### config.mk
export PLATFORM = asap7
export DESIGN_NAME = fetch_sequencer
export DESIGN_NICKNAME = d
export VERILOG_FILES = /design/src/rtl/fetch_sequencer.sv
export SDC_FILE = /design/constraint.sdc
export NUM_CORES = 1
export LEC_CHECK = 0
export ABC_CLOCK_PERIOD_IN_PS = 250
export BUFFER_PORTS_ARGS = -buffer_cell BUFx2_ASAP7_75t_R
export CORE_UTILIZATION = 50
export CORNER = BC
export DETAILED_ROUTE_END_ITERATION = 7
export PLACE_DENSITY = 0.76
export REMOVE_ABC_BUFFERS = 1
export SLEW_MARGIN = 30
export SYNTH_ARGS = -nofsm -noshare
export SYNTH_HDL_FRONTEND = slang
export SYNTH_SLANG_ARGS = --single-unit
### constraint.sdc
# times in ps, capacitances in fF
create_clock -name clock -period 250 [get_ports clock]
set_input_delay 37.5 -clock clock [delete_from_list [all_inputs] [get_ports clock]]
set_output_delay 37.5 -clock clock [all_outputs]
set_load 0.5 [all_outputs]
### src/rtl/fetch_sequencer.sv
// fetch_sequencer: control FSM for the program_counter / instruction_rom /
// branching fetch loop. It boots execution from PC 0, freezes the PC while
// data memory is busy, decodes branch opcodes into strobes for `branching`,
// detects HALT, aborts a stuck stall and counts retired instructions.
module fetch_sequencer #(
  parameter int D           = 12,  // PC width of the surrounding fetch loop
  parameter int STALL_LIMIT = 15   // max consecutive busy cycles (1..255)
) (
  input  logic        clock,
  input  logic        reset,
  input  logic        start,
  input  logic [8:0]  machine_code,
  input  logic        mem_busy,
  output logic        pc_reset,
  output logic        pc_hold,
  output logic        compare_enable,
  output logic        reljump_enable,
  output logic        absjump_enable,
  output logic        running,
  output logic        done,
  output logic        error,
  output logic [15:0] instr_count
);

  // Reject nonsensical parameterisations at elaboration time.
  if (D < 1 || STALL_LIMIT < 1 || STALL_LIMIT > 255) begin : g_bad_params
    $error("fetch_sequencer: D must be >= 1 and STALL_LIMIT in 1..255");
  end

  typedef enum logic [2:0] {
    S_IDLE,
    S_BOOT,
    S_RUN,
    S_STALL,
    S_HALT
  } state_t;

  state_t      state;
  state_t      state_next;
  logic [7:0]  stall_cnt;
  logic [7:0]  stall_cnt_next;
  logic [8:0]  stall_inc;
  logic        stall_abort;
  logic        is_halt;
  logic        is_branch;
  logic        active;
  logic        retire;
  logic        launch;

  // Opcode decode and the shared retire/launch qualifiers.
  assign is_halt   = (machine_code == 9'h1FF);
  assign is_branch = (machine_code[8:6] == 3'b110);
  assign active    = (state == S_RUN) || (state == S_STALL);
  // HALT beats a concurrent mem_busy, so a HALT word never retires.
  assign retire    = active && !mem_busy && !is_halt;
  assign launch    = ((state == S_IDLE) || (state == S_HALT)) && start;

  // Stall counter one step ahead; widened so the limit compare cannot wrap.
  assign stall_inc   = {1'b0, stall_cnt} + 9'd1;
  assign stall_abort = (state == S_STALL) && mem_busy && !is_halt &&
                       (stall_inc > 9'(STALL_LIMIT));

  // State register.
  // NOTE: sequential state uses non-blocking (<=) so every flop samples
  // pre-edge values; blocking here would create order-dependent races.
  always_ff @(posedge clock or negedge reset) begin
    if (!reset) state <= S_IDLE;
    else        state <= state_next;
  end

  // Next-state and next stall-count logic.
  always_comb begin
    // NOTE: defaults first so no path leaves a variable unassigned, which
    // would otherwise infer a latch.
    state_next     = state;
    stall_cnt_next = 8'd0;
    unique case (state)
      S_IDLE: if (start) state_next = S_BOOT;
      S_BOOT: state_next = S_RUN;
      S_RUN: begin
        if (is_halt) begin
          state_next = S_HALT;
        end else if (mem_busy) begin
          state_next     = S_STALL;
          stall_cnt_next = 8'd1;
        end
      end
      S_STALL: begin
        if (is_halt) begin
          state_next = S_HALT;
        end else if (mem_busy) begin
          if (stall_abort) state_next = S_HALT;
          else             stall_cnt_next = stall_inc[7:0];
        end else begin
          state_next = S_RUN;
        end
      end
      S_HALT: if (start) state_next = S_BOOT;
      default: state_next = S_IDLE;
    endcase
  end

  // Registered status: stall counter, done, sticky error, retire count.
  always_ff @(posedge clock or negedge reset) begin
    if (!reset) begin
      stall_cnt   <= 8'd0;
      done        <= 1'b0;
      error       <= 1'b0;
      instr_count <= 16'd0;
    end else begin
      stall_cnt <= stall_cnt_next;
      done      <= (state_next == S_HALT);
      if (launch) begin
        error       <= 1'b0;
        instr_count <= 16'd0;
      end else begin
        if (stall_abort) error <= 1'b1;
        if (retire && (instr_count != 16'hFFFF))
          instr_count <= instr_count + 16'd1;
      end
    end
  end

  // Mealy outputs: PC control and branch strobes, valid with machine_code.
  always_comb begin
    pc_reset       = (state == S_BOOT);
    pc_hold        = !retire;
    running        = active;
    compare_enable = 1'b0;
    reljump_enable = 1'b0;
    absjump_enable = 1'b0;
    if (retire && is_branch) begin
      compare_enable = machine_code[5];
      reljump_enable = machine_code[4];
      absjump_enable = !machine_code[4];
    end
  end

endmodule

* Yosys cells after proc, flatten, opt, wreduce, memory -nomap -nowiden *
Index checks and enable logic that the tools add are counted.

storage, ports and cells
  bits in registers = 29
  input port bits = 13
  word-level logic and storage cells = 54

cells by class
  add/sub/neg operators = 2
  order comparisons = 1
  eq/ne operators = 8
  mux-type cells = 20
  reduce and logical (&&, ||, !) cells = 18

operator list
  cell                     number
  $mux W16                 2
  $mux W8                  3
  $mux W3                  6
  $add A16 B1 Y16 const B  1
  $ne A16 B16 Y1 const B   1
  $pmux W8 S2              1
  $pmux W3 S4              1
  $add A8 B1 Y9 const B    1
  $eq A3 B3 Y1 const B     3
  $eq A9 B9 Y1 const B     1
  $gt A9 B4 Y1 const B     1
  $logic_and A1 B1 Y1      8
  $mux W1                  7
  $eq A3 B2 Y1 const B     2
  $logic_not A1 Y1         4
  $reduce_bool A2 Y1       2
  $eq A3 B1 Y1 const B     1
  $logic_not A3 Y1         1
  $logic_or A1 B1 Y1       2
  $reduce_or A2 Y1         1

* Depth between registers and ports, before layout *
Gate-level depths: netlist of run 1.

  depth in word-level cells = 9
  depth in mapped cells = 6
  mapped depth without buffers = 6

* Worst setup path after synthesis of run 1 *
No wires, ideal clock.

  path type = flip-flop to flip-flop
  start = register instr_count[0]
  end = register instr_count[6]
  arrival = 200.7 ps
  required time = 234.9 ps
  setup slack = 34.3 ps
  stages on the path, launching flop included = 7
  clock period less this slack = 215.7 ps
  cell sequence = DFFASRHQNx1 -> OR4x2 -> NOR3x2 -> AOI211x1 -> BUFx6f -> AO32x1 -> AOI21x1

on the way
  cells in the longest elaborated chain, start to end = 3
  elaborated cells on any way between the ends = 6

ends and longest elaborated chain
  element                                                   RTL line  RTL
  from (decl)                                               22        output logic [15:0] instr_count
  from (signal assigned)                                    119       instr_count <= instr_count + 16'd1;
  $add A16 B1 Y16 / $ne A16 B16 Y1 (equally long branches)  119, 118
  $mux W16 / $logic_and A1 B1 Y1 (equally long branches)    118       if (retire && (instr_count != 16'hFFFF))
  $mux W16 / $reduce_bool A2 Y1 (equally long branches)     --

Parallel ways exist; a longest one is shown, timed or not. The select of a mux whose other input is x is not followed.
A chain may end at the register's enable or synchronous reset.

==> results of run 1 <==
==> registers in the layout (all words and copies together), names as in the netlist <==
name,count
state,2
error,1
stall_cnt,4
done,1
instr_count,16
==> per-stage QoR <==
step | hold slack [ps] | instances | total power [uW]
5_1_grt | 8.98 | 257 | 522
2_1_floorplan | 20.6 | 170 | 378
4_1_cts | 9.79 | 257 | 507
6_report | 9.36 | 257 | 503
3_5_place_dp | 43.1 | 254 | 451
3_3_place_gp | 42.3 | 254 | 444
==> worst reg2reg max path: stages (launching register included) <==
cell and delay [ps]:
DFFASRHQNx1 59, OR4x2 47, NOR3x2 21, AOI211x1 17, BUFx3 27, AO32x1 29
AOI21x1 10
==> area by class of cell <==
cell class	instances	area (sq um)
clock buffers	3	0.219
repair buffers	38	2.80
tie cells	24	1.05
fillers	212	14.0
well taps	46	1.34
multi-input cells	93	10.5
flip-flops and latches	24	9.10
inverters	29	1.27
==> cell families (layout without fill, tap and decap cells) <==
family	count (synthesis)	count (layout)	share of synthesized area [%]
compound gates	28	28	16.7
xor+xnor	3	3	2.27
buf+inv	32	70	7.37
flops	24	24	43.0
other cells	1	24	0.207
simple gates	62	62	30.5
==> worst max path at each step <==
stage | startpoint | cells after the start | to
after global routing | done | 6 | compare_enable
after floorplan | instr_count[0] | 5 | instr_count[6]
final | done | 6 | reljump_enable
after global placement | machine_code[4] | 7 | absjump_enable
after CTS | done | 6 | absjump_enable
after detailed placement | machine_code[4] | 7 | reljump_enable
==> cells in the final DEF (no fill, tap or decap), types with 7 or more instances in the layout <==
cell type    count
DFFASRHQNx1     24
BUFx2           39
OR3x1            7
AND3x1          12
INVx1           29
AO21x1           9
NOR2x1           7
TIEHIx1         24
AND2x2           9
==> power breakdown <==
group	total (uW)	leakage [uW]	switching, uW	internal, uW
logic	221	0.00939	100	121
clock network	57.3	0.000130	40.8	16.5
registers	225	0.00270	48.6	176
total	503	0.0122	190	313
==> per-layer routing <==
layer,wire (um),global-route usage [%],share of wire (%)
M2,141,16.1,34
M4,55,3.28,13
M3,203,15.4,49
M5,17,2.56,4.1
M7,0,0,0
M6,0,0,0
==> flow_summary.json, run 1 <==
{
  "status": "completed",
  "setup_ws_ps": 12.1,
  "grt_pass1_wl_um": 681,
  "synth_area_leader_cell": "DFFASRHQNx1",
  "gr-total-overflow": 0,
  "hp-class": "in2async",
  "ys_seq_area_share_pct": 43.0,
  "finalSetupTns_ps": 0,
  "numCtsBuffers": 3,
  "r2r_slack_ps": 29,
  "place_ws_ps": 33.6,
  "via_per_inst": 6.14,
  "path_clk_slew_ps": 27,
  "gp_congestion": 0.565,
  "cpPeakStageDelay_ps": 51,
  "diodes": 0,
  "critPathKind": "reg2out",
  "finalClockSkew_ps": 3.37,
  "routed_wl_um": 418,
  "synth-seq-cells": 24,
  "fp.dieW_um": 8.51,
  "period_needed_ps": 238,
  "first_pass_iters": 3,
  "drt_iter0_drc": 15,
  "cts_tree": "built",
  "fmax_ghz": 4.20,
  "synth-main-ff-cell": "DFFASRHQNx1",
  "area_delta_synth_final_pct": 24.0,
  "wl_per_cell_um": 1.63,
  "grt_pass1_vias": 1562,
  "hold_violations": 0,
  "worst-path-max-fanout": 4,
  "clk_latency_ps": 36,
  "slowest_stage": "DFFASRHQNx1",
  "postCtsResizedCells": 0,
  "dr_total_vias": 1578,
  "netlist_area_sq_um": 21.2,
  "ir_worst_vdd_v": 0.00559,
  "hpwlAfterDp_um": 340,
  "die_area_sq_um": 72.4,
  "cts-root-buf": "BUFx2",
  "period_share_pct": 95.1,
  "r2r-start": "instr_count[0]",
  "finalSetupViolCount": 0,
  "p_leak_uw": 0.0122,
  "reg2reg_depth": 6,
  "die_h_um": 8.51,
  "num_rows": 23,
  "ant_nets": 0,
  "postLayoutCellArea_sq_um": 26.2,
  "portBuffers": 36,
  "power_per_cell_area_nw_per_um2": 19200,
  "yosys-top-cells-area": "DFFASRHQNx1 (43%), INVx1 (6.0%), AND3x1 (5.0%), AOI211x1 (4.1%), AND2x2 (3.7%)",
  "synthArstFlopShare_pct": 100,
  "avgSynthCellArea_sq_um": 0.141,
  "finalMaxSlewViolations": 0,
  "crit_chain": "INVx1 -> OR3x1 -> NOR2x1 -> AND3x1 -> AND2x2 -> BUFx2",
  "netlist_top_cells_count": "INVx1 (29), DFFASRHQNx1 (24), AND3x1 (12)",
  "h-tree-depth": 1,
  "drcViolationCount": 0,
  "end_kind": "primary output",
  "synth_top_area_share_pct": 43.0,
  "relSlewSlack_pct": 75.1,
  "reg2reg_to": "instr_count[6]",
  "critPathTopFamily": "simple AND/OR/NAND/NOR gates",
  "cp-start-kind": "flop",
  "tightest_slew_ps": 79.8,
  "required_ps": 213,
  "rsz0062_at_grt": "false",
  "yosysWarnings": 1,
  "cts_buffer_depth": 2,
  "grt_max_degree": 25,
  "placed_area_sq_um": 26.0,
  "cts_sinks": 24,
  "ios": 37,
  "coreArea_sq_um": 40.2,
  "ys_types": 33,
  "holdBufCountCts": 0,
  "synth.most_common_cell": "INVx1",
  "final_core_util_pct": 65.2,
  "grtUsageTotal_pct": 7.62,
  "drv_cap": 0,
  "postSynthCellCount": 150,
  "path_buf_inv": 2,
  "nets": 226,
  "cts_setup_buffers": 0,
  "drive_gt1_share_pct": 34.1,
  "crit_arrival_ps": 200,
  "initial_utilization_pct": 52.6
}
Power figures use the tool's default switching activity.
==> inputs of run 2 (changes only) <==
--- a/config.mk
+++ b/config.mk
@@ -7,8 +7,10 @@
 export LEC_CHECK = 0
 export ABC_CLOCK_PERIOD_IN_PS = 250
 export BUFFER_PORTS_ARGS = -buffer_cell BUFx2_ASAP7_75t_R
+export CORE_ASPECT_RATIO = 0.5
 export CORE_UTILIZATION = 50
 export CORNER = BC
+export CTS_CLUSTER_SIZE = 12
 export DETAILED_ROUTE_END_ITERATION = 7
 export PLACE_DENSITY = 0.76
 export REMOVE_ABC_BUFFERS = 1
==> run 2 against run 1 <==
  * Via count grew 1.5%
  * Combinational power is essentially flat
  * Critical endpoint is now absjump_enable
  * Register-to-register slack about the same
  * Die area grew 2.2%
  * Flip-flop and latch count stayed put
==> flow_summary.json, run 2 (synthesis gave the netlist of run 1 again) <==
{
  "routed_wl_um": 410,
  "final_cells": 244,
  "nets": 226,
  "place_ws_ps": 31.1,
  "cts-root-buf": "BUFx2",
  "dr_total_vias": 1602,
  "path_clk_slew_ps": 34,
  "die_area_sq_um": 73.9,
  "postLayoutCellArea_sq_um": 25.9,
  "postCtsResizedCells": 0,
  "cts_tree": "built",
  "dp.cells": 239,
  "final_core_util_pct": 65.7,
  "regMostFlops": "instr_count",
  "period_share_pct": 95.8,
  "tightest_slew_ps": 83.6,
  "cts_buffer_depth": 2,
  "p_seq_share_pct": 44.1,
  "fmax_ghz": 4.17,
  "reg2reg_to": "instr_count[6]",
  "wl_per_cell_um": 1.68,
  "most-common-layout-cells": "BUFx2 (39), INVx1 (29), DFFASRHQNx1 (24), TIEHIx1 (24), AND3x1 (12)",
  "finalClockSkew_ps": 4.84,
  "area_delta_synth_final_pct": 22.4,
  "switching_share_pct": 38.2,
  "clkPwrFrac_pct": 12.9,
  "power_per_cell_area_nw_per_um2": 19700,
  "fp.dieW_um": 11.2,
  "end_kind": "primary output",
  "h-tree-depth": 1,
  "ios": 37,
  "drv_cap": 0,
  "dr_wl_m4_um": 36,
  "hold_violations": 0,
  "finalSetupTns_ps": 0,
  "die_h_um": 6.60,
  "r2r-start": "instr_count[0]",
  "clk_latency_ps": 38,
  "coreArea_sq_um": 39.4,
  "r2r_slack_ps": 28,
  "period_needed_ps": 240,
  "crit_chain": "OR3x1 -> NOR2x1 -> AND3x1 -> AND2x2 -> BUFx2",
  "hp-class": "in2async",
  "worst-path-max-fanout": 6,
  "dr_wl_m3_um": 193,
  "placed_area_sq_um": 25.5,
  "drive_gt1_share_pct": 34.4,
  "first_pass_iters": 4,
  "p_switching_uw": 195,
  "intPower_uw": 315,
  "rsz0062_at_grt": "false",
  "initial_utilization_pct": 53.7,
  "status": "completed",
  "gp_congestion": 0.581,
  "m2_length_um": 158,
  "gr-total-overflow": 0,
  "crit_arrival_ps": 202,
  "comb_power_share_pct": 43.0,
  "reg2reg_depth": 6,
  "critPathKind": "reg2out",
  "grt_pass1_vias": 1535,
  "ir_worst_vdd_v": 0.00523,
  "final.fill_count": 227,
  "cts_sinks": 24,
  "drt_iter0_drc": 55,
  "top_regs": "instr_count x16, stall_cnt x4, state x2",
  "finalMaxSlewViolations": 0,
  "diodes": 0,
  "ant_nets": 0,
  "grtUsageTotal_pct": 7.15,
  "largest_reg_flops": 16,
  "mostFrequentLayoutCell": "BUFx2",
  "grt_pass1_wl_um": 678,
  "p_leak_uw": 0.0123,
  "via_per_inst": 6.57,
  "cpPeakStageDelay_ps": 59,
  "required_ps": 213,
  "portBuffers": 36,
  "numCtsBuffers": 3,
  "num_rows": 16,
  "hpwlAfterDp_um": 316,
  "relSlewSlack_pct": 73.9,
  "finalSetupViolCount": 0,
  "drcViolationCount": 0,
  "setup_ws_ps": 10.4,
  "slowest_stage": "DFFASRHQNx1",
  "grt_max_degree": 25,
  "cp-start-kind": "flop"
}
-- run 2: metal layers --
metal / vias to the layer above / track usage, % / part of all wire (%)
M1: 610 / - / -
M2: 868 / 16.0 / 39
M3: 94 / 14.1 / 47
M4: 30 / 2.57 / 8.8
M5: 0 / 2.23 / 5.1
M6: 0 / 0 / 0
M7: - / 0 / 0
-- run 2: worst max path at each step --
stage | slack (ps) | from | to | cells after the start
after floorplan | 16 | instr_count[0] | instr_count[6] | 5
after global placement | 33 | machine_code[4] | absjump_enable | 7
after detailed placement | 31 | machine_code[4] | absjump_enable | 7
after CTS | 8 | done | absjump_enable | 6
after global routing | 4 | state[1] | compare_enable | 5
final | 10 | state[1] | absjump_enable | 5
-- run 2: metrics by stage --
stage	hold slack (ps)	power (uW)
finish	7.22	510
CTS	7.93	512
global placement	43.2	445
global route	6.44	530
floorplan	20.6	378
detailed placement	43.6	448
-- run 2: power by group through the flow --
| stage | logic [uW] | registers, uW | clock network [uW] |
|---|---|---|---|
| after floorplan | 157 | 221 | 0 |
| after global placement | 218 | 227 | 0 |
| after detailed placement | 220 | 228 | 0 |
| after CTS | 221 | 224 | 67.0 |
| after global routing | 231 | 228 | 70.9 |
| final | 220 | 225 | 65.6 |
-- run 2: timing repair --
| item | CTS | global route |
|---|---|---|
| endpoints found under the setup margin | 0 | 3 |
| setup buffers | 0 | 1 |
| hold buffers | 0 | 0 |
| hold endpoints to repair | 0 | 0 |
-- run 2: final cells by class --
cell class	instances	area, sq um	share of cell area (%)
Timing Repair Buffer	38	2.80	10.8
Clock inverter	1	0.0729	0.281
Multi-Input combinational cell	93	10.5	40.4
Inverter	29	1.27	4.90
Tap cell	32	0.933	3.60
Tie cell	24	1.05	4.05
Clock buffer	3	0.219	0.844
Sequential cell	24	9.10	35.1
-- run 2: worst max-delay path, delay by kind of cell, from the launching register on --
kind	cells	cell delay [ps]
AND/OR/NAND/NOR	4	91
flip-flops	1	59
buffers and inverters	1	12
==> inputs of run 3 (changes only) <==
--- a/config.mk
+++ b/config.mk
@@ -13,6 +13,7 @@
 export CTS_CLUSTER_SIZE = 12
 export DETAILED_ROUTE_END_ITERATION = 7
 export PLACE_DENSITY = 0.76
+export RECOVER_POWER = 100
 export REMOVE_ABC_BUFFERS = 1
 export SLEW_MARGIN = 30
 export SYNTH_ARGS = -nofsm -noshare
==> run 3 against run 2 <==
  * Clock-buffer cell count unchanged
  * Clock skew down 0.14 ps
  * Clock power about the same
  * First-iteration DRC count rose by 7.3%
  * Non-clock buffer count unchanged
  * Global-route usage is the same
  * Register-to-register slack got worse by 13 ps
  * Hold slack better by 0.20 ps
  * Via count is 0.62% lower
  * Flip-flop and latch count stayed put
  * Core utilization is 0.074 points lower
  * Setup slack better by 1.2 ps
  * Critical endpoint unchanged
  * Largest cell class unchanged
==> flow_summary.json, run 3 (synthesis gave the netlist of run 1 again) <==
{
  "status": "completed",
  "grt_pass1_wl_um": 678,
  "cp-start-kind": "flop",
  "m2_length_um": 155,
  "report.power.total_uw": 509,
  "finalSetupViolCount": 0,
  "coreArea_sq_um": 39.4,
  "worst-path-max-fanout": 6,
  "via_per_inst": 6.52,
  "mostFrequentLayoutCell": "BUFx2",
  "grtUsageTotal_pct": 7.15,
  "gp_congestion": 0.581,
  "holdBufCountCts": 0,
  "postLayoutCellArea_sq_um": 25.9,
  "drcViolationCount": 0,
  "path_clk_slew_ps": 33,
  "drive_gt1_share_pct": 34.0,
  "placed_area_sq_um": 25.5,
  "largest_reg_flops": 16,
  "ir_worst_vdd_v": 0.00522,
  "portBuffers": 36,
  "end_kind": "primary output",
  "area_delta_synth_final_pct": 22.2,
  "dr_total_vias": 1592,
  "initial_utilization_pct": 53.7,
  "postCtsResizedCells": 0,
  "grt_pass1_vias": 1535,
  "tightest_slew_ps": 82.1,
  "cts_buffer_depth": 2,
  "diodes": 0,
  "top_layer": "M5",
  "regMostFlops": "instr_count",
  "die_area_sq_um": 73.9,
  "finalClockSkew_ps": 4.70,
  "h-tree-depth": 1,
  "dr_wl_m3_um": 193,
  "r2r-start": "instr_count[0]",
  "nets": 226,
  "power_per_cell_area_nw_per_um2": 19700,
  "period_needed_ps": 238,
  "finalSetupTns_ps": 0,
  "slowest_stage": "DFFASRHQNx1",
  "most-common-layout-cells": "BUFx2 (40), INVx1 (29), DFFASRHQNx1 (24), TIEHIx1 (24), AND3x1 (12)",
  "drv_cap": 0,
  "drt_iter0_drc": 59,
  "cts_sinks": 24,
  "cts_tree": "built",
  "num_rows": 16,
  "gr-total-overflow": 0,
  "p_leak_uw": 0.0122,
  "dp.cells": 239,
  "cts_setup_buffers": 0,
  "grt_max_degree": 25,
  "ios": 37,
  "hpwlAfterDp_um": 316,
  "ant_nets": 0,
  "cts-root-buf": "BUFx2",
  "hp-class": "in2async",
  "wl_per_cell_um": 1.68,
  "die_h_um": 6.60,
  "crit_chain": "OR3x1 -> NOR2x1 -> AND3x1 -> AND2x2 -> BUFx2",
  "hold_violations": 0,
  "fmax_ghz": 4.19,
  "final_cells": 244,
  "fp.dieW_um": 11.2,
  "finalMaxSlewViolations": 0,
  "required_ps": 213,
  "clk_latency_ps": 38,
  "rsz0062_at_grt": "false",
  "crit_arrival_ps": 201,
  "critPathKind": "reg2out",
  "relSlewSlack_pct": 74.4,
  "first_pass_iters": 4,
  "routed_wl_um": 410,
  "dr_wl_m4_um": 39,
  "top_regs": "instr_count x16, stall_cnt x4, state x2",
  "cp-startpoint": "state[1]",
  "numCtsBuffers": 3,
  "cpPeakStageDelay_ps": 59,
  "holdWs_ps": 7.42,
  "period_share_pct": 95.4
}
==> run 3: changes by cell type in the layout (fill, tap and decap cells not counted) <==
| cell | change |
|---|---|
| BUFx2 | +1 |
| OR4x2 | -1 |
| OR4x1 | +1 |
| BUFx3 | -1 |
==> run 3: path summary, 6_finish.rpt <==
check	to	slack [ps]	cells past startpoint
setup reg to reg	instr_count[6]	15	6
max in group asynchronous	stall_cnt[1]	224	1
hold / removal	instr_count[15]	7	1
hold reg to reg	instr_count[6]	45	1
setup / recovery	absjump_enable	12	5
min in group clock	instr_count[6]	21	3
==> run 3: critical path, delay by kind of cell (launching register included) <==
| kind | cells | cell delay [ps] |
|---|---|---|
| buf+inv | 1 | 12 |
| simple gates | 4 | 90 |
| flops | 1 | 59 |
==> run 3: area by class of cell <==
cell class | instances | area, sq um
tie cells | 24 | 1.05
flip-flops and latches | 24 | 9.10
inverters | 29 | 1.27
clock inverters | 1 | 0.0729
clock buffers | 3 | 0.219
well taps | 32 | 0.933
fillers | 228 | 13.5
repair buffers | 38 | 2.78
multi-input cells | 93 | 10.5
==> run 3: where the power goes <==
part           internal (uW)  switching (uW)  total (uW)  leakage (uW)
clock network           18.8            46.8        65.6      0.000179
registers                176            48.7         225       0.00270
logic                    120            99.0         219       0.00933
total                    314             194         509        0.0122
==> run 3: per-stage QoR <==
stage | worst slack, ps | util, %
after detailed placement | 31.1 | 64.8
after global routing | 3.81 | 65.6
after CTS | 8.28 | 65.5
final | 11.6 | 65.6
after global placement | 33.0 | 64.8
after floorplan | 15.8 | -
==> run 3: per-layer routing <==
metal	global-route usage [%]	vias to the layer above
M7	0	-
M4	2.57	30
M2	16.0	858
M5	2.23	0
M1	-	610
M3	14.1	94
M6	0	0
